--- config.mk ---
export PLATFORM = asap7
export DESIGN_NAME = uart_rx_fifo_param
export DESIGN_NICKNAME = d
export VERILOG_FILES = /design/src/rtl/uart_pkg.sv /design/src/rtl/uart_sync_fifo.sv /design/src/rtl/uart_rx_fifo_param.sv
export SDC_FILE = /design/constraint.sdc
export NUM_CORES = 1
export LEC_CHECK = 0
export BUFFER_PORTS_ARGS = -buffer_cell BUFx2_ASAP7_75t_R
export CORE_MARGIN = 1
export CORE_UTILIZATION = 62
export CORNER = BC
export CTS_CLUSTER_DIAMETER = 25
export DETAILED_ROUTE_END_ITERATION = 6
export PLACE_DENSITY = 0.84
export SLEW_MARGIN = 20
export SYNTH_ARGS = -nofsm -noshare
export SYNTH_HDL_FRONTEND = slang
export SYNTH_SLANG_ARGS = --single-unit
--- constraint.sdc ---
# times in ps, capacitances in fF
create_clock -name clk -period 380 [get_ports clk]
set_input_delay 19 -clock clk [delete_from_list [all_inputs] [get_ports clk]]
set_output_delay 19 -clock clk [all_outputs]
set_load 1 [all_outputs]
--- src/rtl/uart_pkg.sv ---
// Shared UART definitions: receiver FSM states, parity modes, baud divisor table.
package uart_pkg;

    typedef enum logic [2:0] {
        IDLE,
        START,
        DATA,
        PARITY,
        STOP
    } rx_state_t;

    localparam logic [1:0] PAR_NONE = 2'b00;
    localparam logic [1:0] PAR_EVEN = 2'b01;
    localparam logic [1:0] PAR_ODD  = 2'b10;

    // Clocks per sample tick for each baud selection (truncated division).
    // Each branch divides constants only, so no runtime divider is built.
    function automatic int unsigned baud_div(input int unsigned clk_hz,
                                             input int unsigned oversample,
                                             input logic [2:0]  sel);
        case (sel)
            3'd0:    return clk_hz / (oversample * 300);
            3'd1:    return clk_hz / (oversample * 1200);
            3'd2:    return clk_hz / (oversample * 4800);
            3'd3:    return clk_hz / (oversample * 9600);
            3'd4:    return clk_hz / (oversample * 19200);
            3'd5:    return clk_hz / (oversample * 38400);
            3'd6:    return clk_hz / (oversample * 57600);
            default: return clk_hz / (oversample * 115200);
        endcase
    endfunction

endpackage

--- src/rtl/uart_sync_fifo.sv ---
// Synchronous first-word-fall-through FIFO; a level counter separates full from empty.
module uart_sync_fifo #(
    parameter int unsigned WIDTH = 11,
    parameter int unsigned DEPTH = 8
) (
    input  logic                     clk,
    input  logic                     reset,
    input  logic                     push,
    input  logic                     pop,
    input  logic [WIDTH-1:0]         din,
    output logic [WIDTH-1:0]         dout,
    output logic                     empty,
    output logic                     full,
    output logic [$clog2(DEPTH):0]   level
);

    localparam int unsigned AW = $clog2(DEPTH);

    logic [WIDTH-1:0] mem [DEPTH];
    logic [AW-1:0]    wptr, rptr;
    logic [AW:0]      count;
    logic             rd_ok, wr_ok;

    assign empty = (count == '0);
    assign full  = (count == (AW+1)'(DEPTH));
    assign rd_ok = pop && !empty;
    // A push into a full FIFO is accepted when the head leaves in the same cycle.
    assign wr_ok = push && (!full || rd_ok);
    assign dout  = mem[rptr];
    assign level = count;

    // Storage write; contents need no reset because the head is qualified by empty.
    always_ff @(posedge clk) begin
        if (wr_ok) begin
            mem[wptr] <= din;
        end
    end

    // Pointer and level bookkeeping.
    always_ff @(posedge clk or negedge reset) begin
        if (!reset) begin
            wptr  <= '0;
            rptr  <= '0;
            count <= '0;
        end else begin
            if (wr_ok) wptr <= wptr + AW'(1);
            if (rd_ok) rptr <= rptr + AW'(1);
            case ({wr_ok, rd_ok})
                2'b10:   count <= count + (AW+1)'(1);
                2'b01:   count <= count - (AW+1)'(1);
                default: count <= count;
            endcase
        end
    end

endmodule

--- src/rtl/uart_rx_fifo_param.sv ---
// Oversampling UART receiver with majority vote, parity, break/overrun detection and output FIFO.
module uart_rx_fifo_param
    import uart_pkg::*;
#(
    parameter int unsigned CLK_HZ     = 50_000_000,
    parameter int unsigned DATA_BITS  = 8,
    parameter int unsigned STOP_BITS  = 1,
    parameter int unsigned OVERSAMPLE = 16,
    parameter int unsigned FIFO_DEPTH = 8
) (
    input  logic                          clk,
    input  logic                          reset,
    input  logic [2:0]                    baud_select,
    input  logic [1:0]                    parity_mode,
    input  logic                          rx_en,
    input  logic                          rxd,
    input  logic                          rx_pop,
    input  logic                          ovr_clr,
    output logic [DATA_BITS-1:0]          rx_data,
    output logic                          rx_valid,
    output logic                          rx_perror,
    output logic                          rx_ferror,
    output logic                          rx_break,
    output logic                          rx_overrun,
    output logic [$clog2(FIFO_DEPTH):0]   fifo_level
);

    localparam int unsigned DIV_W = $clog2(baud_div(CLK_HZ, OVERSAMPLE, 3'd0) + 1);
    localparam int unsigned SC_W  = $clog2(OVERSAMPLE);
    localparam int unsigned FW    = DATA_BITS + 3;
    localparam logic [SC_W-1:0] S_DECIDE = SC_W'(OVERSAMPLE/2 + 1);
    localparam logic [SC_W-1:0] S_LAST   = SC_W'(OVERSAMPLE - 1);

    logic                 sync1, rxd_s, rxd_d;
    rx_state_t            state, state_n;
    logic [DIV_W-1:0]     div_q, div_cnt;
    logic [SC_W-1:0]      samp_cnt;
    logic [1:0]           vote_q;
    logic [1:0]           pmode_q;
    logic [DATA_BITS-1:0] shift_q;
    logic [3:0]           bit_cnt;
    logic                 par_q, perror_q, ferror_q;

    logic                 tick, decide, bit_val, start_det, par_en, exp_par;
    logic                 push, drop, frame_start, ferr_final, brk;
    logic [FW-1:0]        fifo_din, fifo_dout;
    logic                 fifo_empty, fifo_full;

    // Two-flop synchroniser plus one delayed copy for falling-edge detection.
    always_ff @(posedge clk or negedge reset) begin
        if (!reset) begin
            sync1 <= 1'b1;
            rxd_s <= 1'b1;
            rxd_d <= 1'b1;
        end else begin
            sync1 <= rxd;
            rxd_s <= sync1;
            rxd_d <= rxd_s;
        end
    end

    assign tick      = (state != IDLE) && (div_cnt == div_q - DIV_W'(1));
    assign decide    = tick && (samp_cnt == S_DECIDE);
    // vote_q holds the two previous samples; the current sample completes the vote.
    assign bit_val   = (vote_q[1] & vote_q[0]) | (vote_q[1] & rxd_s) | (vote_q[0] & rxd_s);
    assign start_det = rx_en && rxd_d && !rxd_s;
    assign par_en    = (pmode_q == PAR_EVEN) || (pmode_q == PAR_ODD);
    assign exp_par   = (^shift_q) ^ (pmode_q == PAR_ODD);

    // FSM register.
    always_ff @(posedge clk or negedge reset) begin
        if (!reset) state <= IDLE;
        else        state <= state_n;
    end

    // Next-state and push decision; bits are resolved at mid-bit, not at bit boundaries.
    always_comb begin
        state_n = state;
        push    = 1'b0;
        case (state)
            IDLE:   if (start_det) state_n = START;
            START:  if (decide) state_n = bit_val ? IDLE : DATA;
            DATA:   if (decide && bit_cnt == 4'(DATA_BITS-1)) state_n = par_en ? PARITY : STOP;
            PARITY: if (decide) state_n = STOP;
            STOP: begin
                if (decide && bit_cnt == 4'(STOP_BITS-1)) begin
                    state_n = IDLE;
                    push    = 1'b1;
                end
            end
            default: state_n = IDLE;
        endcase
        if (!rx_en && state != IDLE) begin
            state_n = IDLE;
            push    = 1'b0;
        end
    end

    assign frame_start = (state == IDLE) && (state_n == START);

    // Baud/sample timing, frame settings latch, shift register and error accumulation.
    always_ff @(posedge clk or negedge reset) begin
        if (!reset) begin
            div_q    <= '0;
            div_cnt  <= '0;
            samp_cnt <= '0;
            vote_q   <= '0;
            pmode_q  <= PAR_NONE;
            shift_q  <= '0;
            bit_cnt  <= '0;
            par_q    <= 1'b0;
            perror_q <= 1'b0;
            ferror_q <= 1'b0;
        end else if (frame_start) begin
            div_q    <= DIV_W'(baud_div(CLK_HZ, OVERSAMPLE, baud_select));
            div_cnt  <= '0;
            samp_cnt <= '0;
            pmode_q  <= parity_mode;
            bit_cnt  <= '0;
            par_q    <= 1'b0;
            perror_q <= 1'b0;
            ferror_q <= 1'b0;
        end else if (state != IDLE) begin
            if (tick) begin
                div_cnt  <= '0;
                samp_cnt <= (samp_cnt == S_LAST) ? '0 : samp_cnt + SC_W'(1);
                vote_q   <= {vote_q[0], rxd_s};
            end else begin
                div_cnt  <= div_cnt + DIV_W'(1);
            end
            if (decide) begin
                case (state)
                    DATA: begin
                        shift_q <= {bit_val, shift_q[DATA_BITS-1:1]};
                        bit_cnt <= (bit_cnt == 4'(DATA_BITS-1)) ? '0 : bit_cnt + 4'(1);
                    end
                    PARITY: begin
                        par_q    <= bit_val;
                        perror_q <= (bit_val != exp_par);
                    end
                    STOP: begin
                        ferror_q <= ferror_q | ~bit_val;
                        bit_cnt  <= bit_cnt + 4'(1);
                    end
                    default: ;
                endcase
            end
        end
    end

    // Word pushed at the last stop mid-point, folding in that final stop vote.
    always_comb begin
        ferr_final = ferror_q | ~bit_val;
        brk        = (shift_q == '0) && (!par_en || !par_q) && ferr_final;
        fifo_din   = {brk, ferr_final, perror_q, shift_q};
    end

    assign drop = push && fifo_full && !rx_pop;

    uart_sync_fifo #(
        .WIDTH (FW),
        .DEPTH (FIFO_DEPTH)
    ) u_fifo (
        .clk   (clk),
        .reset (reset),
        .push  (push),
        .pop   (rx_pop),
        .din   (fifo_din),
        .dout  (fifo_dout),
        .empty (fifo_empty),
        .full  (fifo_full),
        .level (fifo_level)
    );

    // Sticky overrun; a drop in the same cycle as a clear keeps it set.
    always_ff @(posedge clk or negedge reset) begin
        if (!reset)       rx_overrun <= 1'b0;
        else if (drop)    rx_overrun <= 1'b1;
        else if (ovr_clr) rx_overrun <= 1'b0;
    end

    assign rx_valid = !fifo_empty;
    assign {rx_break, rx_ferror, rx_perror, rx_data} = fifo_empty ? '0 : fifo_dout;

endmodule

; ---- Word-level counts from Yosys, hierarchy flattened
; Memories as Yosys holds them, arrays and structs flattened.
; Cells that the tools add are included.
[totals]
regBits = 68
output_inout_bits = 17
in_bits = 11
memories = 1
mem_bits_rw = 88
[classes]
eq_ne = 21
muxes = 43
n_addsub = 8
reduce_logical = 45
bitwise = 9
[mem_list]
columns = name, words, word_bits, rd, rd_clocked_by_memory_dff, wr, line
row1 = u_fifo.mem, 8, 11, 1, 0, 1, uart_sync_fifo.sv:19  ; logic [WIDTH-1:0] mem [DEPTH];
[ops]
columns = op, count
row1 = case mux 14 bit (7 select lines), 1
row2 = 2-to-1 mux 14 bit, 3
row3 = 2-to-1 mux 4 bit, 8
row4 = 2-to-1 mux 3 bit, 7
row5 = 2-to-1 mux 1 bit, 19
row6 = case mux 4 bit (2 select lines), 2
row7 = case mux 3 bit (5 select lines), 1
row8 = "adder 14 x 1 -> 14 bit, second input constant", 1
row9 = equality test 14 bit, 1
row10 = logical AND 1 bit, 14
row11 = nonzero test 2 bit, 7
row12 = "subtractor 14 x 1 -> 14 bit, second input constant", 1
row13 = "adder 4 x 1 -> 4 bit, second input constant", 3
row14 = "equality test 3 x 2 -> 1 bit, second input constant", 4
row15 = "equality test 3 bit, second input constant", 4
row16 = "equality test 4 bit, second input constant", 3
row17 = AND reduction 3 bit, 4
row18 = 2-to-1 mux 11 bit, 1
row19 = "equality test 3 x 1 -> 1 bit, second input constant", 3
row20 = zero test 4 bit, 2
row21 = zero test 8 bit, 1
row22 = XOR reduction 8 bit, 1
row23 = zero test 1 bit, 7
row24 = "adder 3 x 1 -> 3 bit, second input constant", 2
row25 = 15 further kinds, 26

; ---- Longest topological paths before layout
; Gate-level depths: netlist (run 1).
[logic_depth]
depth_word = 12
ltp_mapped = 15

; ---- Hierarchy
; From an unflattened synthesis (run 1), not the netlist that was laid out.
[hier_totals]
cells_unflattened = 982
area_unflattened_um2 = 127.123
[by_module_without_submodules]
columns = module, area_each_um2, instances, cells_per_inst
row1 = uart_sync_fifo, 73.308, 1, 597
row2 = uart_rx_fifo_param, 53.815, 1, 385

; ---- Least setup slack after synthesis (run 1)
; OpenSTA, ideal clock, no wires.
[synth_path]
path_kind = reg2reg
start = register div_q[1]
end = register u_fifo.count[2] (netlist: u_fifo.level[2])
required_ps = 365.3
setup_slack_ps = 39.5
n_path_buf = 2
t_arrival_ps = 325.8
stages_incl_launch_ff = 15
path_cell_list = DFFASRHQNx1 -> AND4x2 -> BUFx6f -> AND5x1 -> AO21x1 -> NAND3x1 -> BUFx2 -> OR4x1 -> AND2x2 -> FAx1 -> INVx1 -> NOR2x1 -> OA31x2 -> AO21x1 -> XNOR2x2
[synth_between]
elab_chain_cells = 11
[synth_rtl]
columns = item, line
row1 = start: declaration, uart_rx_fifo_param.sv:36  ; logic [DIV_W-1:0] div_q, div_cnt;
row2 = start signal: assignment, uart_rx_fifo_param.sv:115  ; div_q <= DIV_W'(baud_div(CLK_HZ, OVERSAMPLE, baud_select));
row3 = subtractor 14 x 1 -> 14 bit *, uart_rx_fifo_param.sv:62  ; assign tick = (state != IDLE) && (div_cnt == div_q - DIV_W'(1));
row4 = equality test 14 bit *, uart_rx_fifo_param.sv:62
row5 = logical AND 1 bit *, uart_rx_fifo_param.sv:62
row6 = logical AND 1 bit *, uart_rx_fifo_param.sv:63  ; assign decide = tick && (samp_cnt == S_DECIDE);
row7 = logical AND 1 bit *, uart_rx_fifo_param.sv:86  ; if (decide && bit_cnt == 4'(STOP_BITS-1)) begin
row8 = 2-to-1 mux 1 bit *, uart_rx_fifo_param.sv:86
row9 = 2-to-1 mux 1 bit *, uart_rx_fifo_param.sv:80  ; case (state)
row10 = 2-to-1 mux 1 bit *, uart_rx_fifo_param.sv:93  ; if (!rx_en && state != IDLE) begin
row11 = logical AND 1 bit *, uart_sync_fifo.sv:28  ; assign wr_ok = push && (!full || rd_ok);
row12 = equality test 2 x 1 -> 1 bit / equality test 2 bit (equally long branches), uart_sync_fifo.sv:48  ; case ({wr_ok, rd_ok})
row13 = case mux 4 bit (2 select lines) / nonzero test 2 bit (equally long branches), --
row14 = end signal: assignment, uart_sync_fifo.sv:49  ; 2'b10: count <= count + (AW+1)'(1);
row15 = end signal: assignment, uart_sync_fifo.sv:50  ; 2'b01: count <= count - (AW+1)'(1);
row16 = end signal: assignment, uart_sync_fifo.sv:51  ; default: count <= count;
row17 = end: declaration, uart_sync_fifo.sv:21  ; logic [AW:0] count;
; Mark *: on every way between the ends. The rest lies on a longest branch, timed or not.
; A chain may end at the register's enable or synchronous reset.

; ---- Worst setup path after layout (run 1)
; Same ends and word-level chain as after synthesis.

==> results by group, run 1 <==
Cells and area
  – Final Cell Area: 134.7 um^2
  – Layout cell share with drive strength beyond 1: 32.72%
  – Most frequent cells in the layout: NAND2x1 (157), OA21x2 (106), INVx1 (102)
  – NumNets Final: 1,029
  – Fin util: 69.94%
  – Area grow syn2layout: 9.910%
  – N_diodes: 0
  – Most common cell after layout, fill and taps aside: NAND2x1

Global routing
  – Total Routing Usage GR: 10.16%
  – First-pass GRT wire length: 3.513 mm
  – Vias in the first global route: 7,323
  – Largest net degree at the start of global routing: 91
  – Final global-route overflow total: 0

Drt
  – Max layer used: M6
  – Drt initial violations: 202
  – M2 wire length: 874 um
  – DR WL/cell: 1.890 um
  – Final WL: 2.140 mm
  – Vias: 8,378
  – M3 WL: 1.004 mm
  – Antenna Violating Nets Remaining: 0
  – Vias per cell: 7.401
  – Post-route DRC: 0
  – DRT Pass-1 Iters: 4
  – M4 routed WL: 234 um

Die
  – Height of the die: 16.06 um
  – Row cnt: 51
  – Io pins: 28
  – DIE WIDTH: 16.06 um
  – Initial Util: 63.64%
  – Die ar.: 257.9 um^2
  – Core Area: 192.6 um^2

Timing
  – Measured slew at the worst slew-check pin: 191.3 ps
  – Final worst clock skew: 6.153 ps
  – Final hold vios: 1
  – Fmax: 2.823 GHz
  – Period utilisation layout: 93.21%
  – Slew Viols, Final: 0
  – WHS: -1.432 ps
  – Final setup violation count: 0
  – RSZ-0062 raised after global routing: false
  – Minimum clock period: 354.2 ps
  – Slew margin rel.: 40.22%
  – Setup TNS: 0 ps

Yosys
  – Ys async rst share: 42.86%
  – Mapped cell area: 122.6 um^2
  – Main synth FF type: DFFHQNx1
  – Synthesis-stage register bit count: 154
  – Post-Syn Instances: 921
  – Post-synthesis compound-gate area fraction: 19.89%
  – Simple-Gate Fraction of Synth Area: 25.73%
  – Combinational family with the most area after synthesis: simple AND/OR/NAND/NOR gates
  – Post-synthesis xor/xnor area fraction: 4.973%
  – Sequential element share of the synthesized area: 41.35%
  – Synth cell types: 39
  – Synth warnings: 1
  – Syn avg cell area: 0.1331 um^2
  – Post-synthesis adder-cell area fraction: 0.1665%

Clock tree
  – Longest Clk Path Bufs: 2
  – CTS tree: done
  – Hold-fix buffers, CTS: 27
  – Htree depth: 4
  – Post-CTS sizing: 0
  – CTS sink cnt: 154
  – Clk Latency, worst-skew pair: 65 ps
  – Clock root cell: BUFx4
  – Postcts setup bufs: 0
  – Reg clk slew, reported paths: 13 ps
  – CTS buffer count: 17

Power
  – Max IR drop VDD: 8.290 mV
  – Gate power share: 42.2%
  – Clock share of power: 25.4%
  – Static Leak: 76.49 nW
  – Seq pwr share: 32.5%
  – Pwr Total: 0.002227 W
  – Internal power: 0.001417 W
  – Sw frac: 36.34%
  – Sw Pwr: 0.0008092 W
  – PD cells: 16,530 nW/um^2

Placement
  – Port bufs: 27
  – Placed inst area: 126.6 um^2
  – RD Place Congestion: 0.5609
  – Post-detail-place hpwl: 1.431 mm

Run
  – Max-cap violations: 0

Run status
  – Status: finished, violations left
  – Failing checks: hold timing

Setup path
  – Critical Path Start Type: flop
  – CP Class: reg -> reg
  – Worst setup EP type: flop
  – Worst endpoint data arrival time: 400 ps
  – Worst endpoint required time: 426 ps
  – Crit path max fanout: 12

Hold path
  – Hold crit path type: in -> async
synth_stat cells (2+ instances only):
library cell / number / area (um^2)
AND5x1: 7 / 0.8165
AND3x1: 40 / 3.499
OR3x1: 50 / 4.374
OR2x2: 14 / 1.225
AND4x1: 12 / 1.225
AO21x1: 31 / 2.712
AO32x1: 2 / 0.2333
BUFx3: 11 / 0.9623
NOR2x1: 13 / 1.137
DFFASRHQNx1: 66 / 25.02
DFFHQNx1: 88 / 25.66
OR5x1: 11 / 1.283
OA211x2: 54 / 6.299
INVx1: 102 / 4.461
XOR2x2: 11 / 1.764
OA31x2: 3 / 0.6561
BUFx2: 34 / 2.479
OA21x2: 106 / 10.82
BUFx6f: 11 / 1.604
XNOR2x2: 27 / 4.330
OR5x2: 2 / 0.2624
OR4x1: 12 / 1.225
NAND2x1: 157 / 13.73
OAI21x1: 9 / 1.050
AOI21x1: 14 / 1.633
AND2x2: 16 / 1.400
NAND3x1: 6 / 0.9623
cells by family (layout without fill, tap and decap cells):
group / Yosys count / count (layout)
AO/OA/AOI/OAI: 225 / 225
XOR/XNOR: 38 / 38
adder cells (fa/ha/maj): 1 / 1
buffers and inverters: 159 / 203
flip-flops: 154 / 154
other: 1 / 66
AND/OR/NAND/NOR: 343 / 343
per-stage QoR:
| stage | cells | worst slack (ps) | hold WS [ps] |
|---|---|---|---|
| 2_1_floorplan | 986 | 39.52 | -6.792 |
| 3_3_place_gp | 1073 | 43.18 | 20.07 |
| 3_5_place_dp | 1073 | 39.68 | 20.47 |
| 4_1_cts | 1132 | 28.91 | 0.4099 |
| 5_1_grt | 1132 | 18.78 | 0.5038 |
| 6_report | 1132 | 25.79 | -1.432 |
flip-flops by register name, summed over array words and instances, names as in the netlist, 3 cells and up:
signal,cells
state,3
u_fifo.mem,88
div_q,12
u_fifo.level,4
u_fifo.rptr,3
div_cnt,14
samp_cnt,4
u_fifo.wptr,3
bit_cnt,4
shift_q,8
critical path, stage by stage (launching register included):
cell         delay (ps)
DFFASRHQNx1          58
AND4x2               50
XNOR2x2              29
OA211x2              25
OR2x2                20
OR4x1                36
AND2x2               22
FAx1                 16
INVx1                14
NOR2x1                9
OA31x2               21
AO21x1               13
XNOR2x2              21
final cells by class:
class	instances	area [um^2]
Tie cell	66	2.887
Clock buffer	20	3.674
Multi-Input combinational cell	607	62.21
Fill cell	981	57.88
Inverter	102	4.461
Tap cell	102	2.974
Timing Repair Buffer	69	5.307
Clock inverter	12	2.508
Sequential cell	154	50.68
power by group through the flow:
stage	clock network, W	logic [W]	registers [W]
after floorplan	0	0.000816	0.000714
after global placement	0	0.000916	0.000734
after detailed placement	0	0.000921	0.000735
after CTS	0.000567	0.000936	0.000722
after global routing	0.000584	0.000978	0.000728
final	0.000565	0.000939	0.000723
path summary, 6_finish.rpt:
kind	start	slack [ps]	cells after the start	end
setup / recovery	div_q[1]	26	12	u_fifo.level[2]
hold / removal	reset	-1	3	u_fifo.wptr[1]
setup reg to reg	div_q[1]	26	12	u_fifo.level[2]
hold reg to reg	sync1	33	1	rxd_s
max in group asynchronous	reset	313	4	div_q[1]
min in group clk	parity_mode[1]	2	5	pmode_q[1]
metal layers:
metal | global-route usage [%] | vias to the layer above
M1 | - | 3240
M5 | 1.782 | 2
M2 | 26.80 | 4613
M3 | 18.93 | 488
M4 | 2.425 | 35
M7 | 0 | -
M6 | 0 | 0
Power figures use the tool's default switching activity.
==> run 2: changes to the inputs <==
--- a/config.mk
+++ b/config.mk
@@ -11,7 +11,7 @@
 export CORNER = BC
 export CTS_CLUSTER_DIAMETER = 25
 export DETAILED_ROUTE_END_ITERATION = 6
-export PLACE_DENSITY = 0.84
+export PLACE_DENSITY = 0.85
 export SLEW_MARGIN = 20
 export SYNTH_ARGS = -nofsm -noshare
 export SYNTH_HDL_FRONTEND = slang
==> results by group, run 2 (synthesis gave the netlist of run 1 again) <==
Cells and area
  – Final Cell Area: 134.4 um^2
  – NumNets Final: 1,026
  – Filler Cells Inserted: 957
  – Largest registers: u_fifo.mem (88), div_cnt (14), div_q (12)
  – Top reg by flops: u_fifo.mem
  – Largest register FFs: 88
  – Area grow syn2layout: 9.636%
  – Layout cell share with drive strength beyond 1: 32.39%
  – N_diodes: 0
  – Non-filler instance count after layout: 1,127
  – Most common cell after layout, fill and taps aside: NAND2x1
  – Most frequent cells in the layout: NAND2x1 (157), OA21x2 (106), INVx1 (102)

Timing
  – Final worst clock skew: 4.659 ps
  – Final setup violation count: 0
  – Slew Viols, Final: 0
  – Period utilisation layout: 92.24%
  – Final worst slack: 29.49 ps
  – Minimum clock period: 350.5 ps
  – Fmax: 2.853 GHz
  – WHS: -1.250 ps
  – Final hold vios: 6
  – RSZ-0062 raised after global routing: false
  – Setup TNS: 0 ps
  – Slew margin rel.: 40.76%
  – Measured slew at the worst slew-check pin: 189.6 ps

Setup path
  – Critical Path Start Type: flop
  – Sum of buffers and inverters on the critical path: 1
  – Crit path max fanout: 12
  – R2R depth: 12
  – Cell family with most CP delay: simple AND/OR/NAND/NOR gates
  – Slowest cell delay on critical path: 58 ps
  – Reg2reg end: u_fifo.level[2]
  – Critical path origin: div_q[1]
  – CP Class: reg -> reg
  – Worst endpoint required time: 427 ps
  – WP depth: 12
  – Worst setup EP type: flop
  – Worst path cell trace: AND4x2, XNOR2x2, OA211x2, OR2x2, OR4x1, AND2x2, FAx1, INVx1, NOR2x1, OA31x2, AO21x1, XNOR2x2
  – Reg2reg start: div_q[1]
  – Slowest CP cell: DFFASRHQNx1
  – Worst endpoint data arrival time: 398 ps
  – Worst setup endpoint: u_fifo.level[2]
  – R2R Setup Slk: 29 ps
  – Most used cell, CP: XNOR2x2

Die
  – Row cnt: 51
  – Core Area: 192.6 um^2
  – Initial Util: 63.64%
  – DIE WIDTH: 16.06 um
  – Die ar.: 257.9 um^2
  – Height of the die: 16.06 um
  – Io pins: 28

Run status
  – Status: finished, violations left
  – Failing checks: hold timing

Drt
  – Vias: 8,317
  – DRT Pass-1 Iters: 4
  – Drt initial violations: 275
  – DR WL/cell: 1.916 um
  – Antenna Violating Nets Remaining: 0
  – Final WL: 2.159 mm
  – Post-route DRC: 0
  – Vias per cell: 7.380

Power
  – Max IR drop VDD: 7.286 mV
  – PD cells: 17,140 nW/um^2
  – Static Leak: 77.22 nW

Placement
  – Port bufs: 27
  – Placed inst area: 126.6 um^2
  – Post-detail-place hpwl: 1.451 mm
  – RD Place Congestion: 0.5684
  – Dpl cells: 1,073
  – Setup WS pre-CTS: 36.41 ps

Hold path
  – Hold crit path type: in -> async

Run
  – Max-cap violations: 0

Clock tree
  – CTS buffer count: 17
  – Longest Clk Path Bufs: 2
  – Clk Latency, worst-skew pair: 63 ps
  – Post-CTS sizing: 0
  – Clock root cell: BUFx4
  – Htree depth: 4
  – CTS sink cnt: 154
  – Reg clk slew, reported paths: 12 ps
  – CTS tree: done

Global routing
  – First-pass GRT wire length: 3.534 mm
  – Vias in the first global route: 7,321
  – Total Routing Usage GR: 10.29%
  – Largest net degree at the start of global routing: 91
  – Final global-route overflow total: 0
[run 2: layer usage]
metal	global-route usage [%]	routed length, um	up-vias
M3	19.17	1034	458
M2	26.80	845	4583
M5	2.391	38	2
M7	0	0	-
M4	2.259	237	42
M6	0	3	0
M1	-	-	3232
[run 2: stage by stage]
stage	power (W)	util, %	hold slack, ps
6_report	0.002303	69.77	-1.250
5_1_grt	0.002363	69.77	0.4713
4_1_cts	0.002297	69.73	0.2429
3_5_place_dp	0.001661	65.71	20.37
3_3_place_gp	0.001653	65.71	20.07
2_1_floorplan	0.001530	-	-6.792
[run 2: final cells by class]
cell class / count / area [um^2] / area share (%)
clock buffers: 21 / 4.753 / 3.537
clock inverters: 9 / 1.312 / 0.9766
inverters: 102 / 4.461 / 3.320
multi-input cells: 607 / 62.21 / 46.30
flip-flops and latches: 154 / 50.68 / 37.72
well taps: 102 / 2.974 / 2.214
tie cells: 66 / 2.887 / 2.148
repair buffers: 66 / 5.088 / 3.787
[run 2: worst register-to-register path: cells and delay by family, from the launching register on]
kind / cells / stage delay, ps
AOI/OAI and AO/OA: 3 / 58
adders and majority gates: 1 / 16
and+or+nand+nor: 5 / 137
xor gates and xnor gates: 2 / 53
DFF: 1 / 58
buffers and inverters: 1 / 14
[run 2: worst min path at each step]
stage	to	slack (ps)	cells past startpoint
after floorplan	rxd_d	-7	0
after global placement	sync1	20	1
after detailed placement	sync1	20	1
after CTS	pmode_q[1]	0.2	5
after global routing	sync1	0.5	5
final	div_cnt[2]	-1	2
[run 2: where the power goes]
part / switching, W / total (W) / internal, W
clock: 0.000261 / 0.000636 / 0.000374
sequential: 0.0000974 / 0.000725 / 0.000628
combinational: 0.000443 / 0.000942 / 0.000499
total: 0.000802 / 0.00230 / 0.00150
[run 2: repair_timing]
| action | in CTS | in global routing |
|---|---|---|
| hold buffers | 23 | 1 |
| setup buffers | 0 | 0 |
| endpoints found under the hold margin | 63 | 1 |
==> run 3: changes to the inputs <==
--- a/config.mk
+++ b/config.mk
@@ -12,6 +12,7 @@
 export CTS_CLUSTER_DIAMETER = 25
 export DETAILED_ROUTE_END_ITERATION = 6
 export PLACE_DENSITY = 0.85
+export RECOVER_POWER = 50
 export SLEW_MARGIN = 20
 export SYNTH_ARGS = -nofsm -noshare
 export SYNTH_HDL_FRONTEND = slang
==> results by group, run 3 (synthesis gave the netlist of run 1 again) <==
Run status
  – Status: finished, violations left
  – Failing checks: hold timing

Cells and area
  – N_diodes: 0
  – Layout cell share with drive strength beyond 1: 32.29%
  – Largest registers: u_fifo.mem (88), div_cnt (14), div_q (12)
  – Filler Cells Inserted: 958
  – Top reg by flops: u_fifo.mem
  – Multi-input logic area: 62.20 um^2
  – Largest register FFs: 88
  – Most common cell after layout, fill and taps aside: NAND2x1
  – NumNets Final: 1,026
  – Area grow syn2layout: 9.589%
  – FF/Latch Area: 50.68 um^2
  – Most frequent cells in the layout: NAND2x1 (157), OA21x2 (106), INVx1 (102)

Setup path
  – Critical Path Start Type: flop
  – Slowest cell delay on critical path: 78 ps
  – Crit path max fanout: 22
  – Worst setup EP type: flop
  – Worst endpoint data arrival time: 413 ps
  – CP Class: reg -> reg
  – Worst endpoint required time: 433 ps
  – Reg2reg start: div_q[1]
  – Worst path cell trace: AND4x2, XNOR2x2, OA211x2, OR4x1, OR5x2, NAND2x1, OA21x2
  – Slowest CP cell: OR5x2
  – Critical path origin: div_q[1]

Timing
  – Final worst clock skew: 4.652 ps
  – Setup TNS: 0 ps
  – Slew margin rel.: 40.76%
  – RSZ-0062 raised after global routing: false
  – Final worst slack: 20.54 ps
  – Minimum clock period: 359.5 ps
  – WHS: -1.401 ps
  – Final setup violation count: 0
  – Period utilisation layout: 94.59%
  – Slew Viols, Final: 0
  – Final hold vios: 6
  – Fmax: 2.782 GHz
  – Measured slew at the worst slew-check pin: 189.6 ps

Power
  – Static Leak: 77.08 nW
  – PD cells: 17,140 nW/um^2
  – Max IR drop VDD: 7.283 mV
  – Clock share of power: 27.6%
  – Gate power share: 40.9%
  – Sw Pwr: 0.0008025 W
  – Sw frac: 34.86%
  – Internal power: 0.001499 W
  – Seq pwr share: 31.5%

Hold path
  – Hold crit path type: in -> async

Clock tree
  – Longest Clk Path Bufs: 2
  – CTS sink cnt: 154
  – Postcts setup bufs: 0
  – CTS tree: done
  – Reg clk slew, reported paths: 12 ps
  – Htree depth: 4
  – Clk Latency, worst-skew pair: 63 ps
  – Clock root cell: BUFx4
  – CTS buffer count: 17

Drt
  – Drt initial violations: 277
  – DRT Pass-1 Iters: 4
  – Vias: 8,329
  – Antenna Violating Nets Remaining: 0
  – DR WL/cell: 1.917 um
  – Final WL: 2.160 mm
  – Post-route DRC: 0
  – Vias per cell: 7.390

Die
  – Initial Util: 63.64%
  – DIE WIDTH: 16.06 um
  – Die ar.: 257.9 um^2
  – Io pins: 28
  – Height of the die: 16.06 um
  – Core Area: 192.6 um^2
  – Row cnt: 51

Placement
  – RD Place Congestion: 0.5684
  – Setup WS pre-CTS: 36.41 ps
  – Port bufs: 27
  – Post-detail-place hpwl: 1.451 mm

Global routing
  – Vias in the first global route: 7,321
  – First-pass GRT wire length: 3.534 mm
  – Final global-route overflow total: 0
  – M3 usage: 19.17%
  – Total Routing Usage GR: 10.29%
  – M4 usage: 2.259%
  – Largest net degree at the start of global routing: 91
  – M2 usage: 26.80%
  – Busiest layer in global routing: M2

Run
  – Max-cap violations: 0
-- run 3: final timing paths --
kind / end / slack, ps / cells after the start
max: u_fifo.mem[5][2] / 21 / 7
min in group clk: div_q[3] / 2 / 4
min: div_cnt[2] / -1 / 2
min reg2reg: rxd_s / 33 / 1
max reg2reg: u_fifo.mem[5][2] / 21 / 7
max in group asynchronous: shift_q[5] / 292 / 3
-- run 3: metal layers --
layer | wire [um] | share of wire (%)
M2 | 844 | 39
M3 | 1034 | 48
M4 | 238 | 11
M5 | 38 | 1.8
M6 | 3 | 0.14
M7 | 0 | 0
-- run 3: layout make-up --
| class | instances | share of cell area [%] |
|---|---|---|
| inverters | 102 | 3.322 |
| multi-input cells | 607 | 46.31 |
| flip-flops and latches | 154 | 37.73 |
| tie cells | 66 | 2.149 |
| well taps | 102 | 2.215 |
| repair buffers | 66 | 3.756 |
| clock buffers | 21 | 3.539 |
| clock inverters | 9 | 0.9770 |
-- run 3: stage by stage --
step                std cells  cell area [um^2]  util [%]  total power (W)  hold WS, ps
finish                   1127             134.3     69.74         0.002302       -1.401
global route             1127             134.3     69.74         0.002362       0.4713
CTS                      1126             134.3     69.73         0.002297       0.2429
detailed placement       1073             126.6     65.71         0.001661        20.37
global placement         1073             126.6     65.71         0.001653        20.07
floorplan                 986             125.4         -         0.001530       -6.792
-- run 3: repair_timing --
action                    CTS  global route
hold buffers               23             1
hold endpoints to repair   63             1
gates resized for setup     0             0
-- run 3: critical path: cells and delay by family (launching register included) --
kind                      cells  cell delay, ps
xor gates and xnor gates      1              29
AOI/OAI and AO/OA             2              43
and+or+nand+nor               4             203
DFF                           1              58
-- run 3: power by group through the flow --
stage	clock network (W)	logic [W]	registers, W
after floorplan	0	0.000816	0.000714
after global placement	0	0.000917	0.000735
after detailed placement	0	0.000925	0.000736
after CTS	0.000638	0.000934	0.000724
after global routing	0.000657	0.000975	0.000730
final	0.000636	0.000941	0.000725
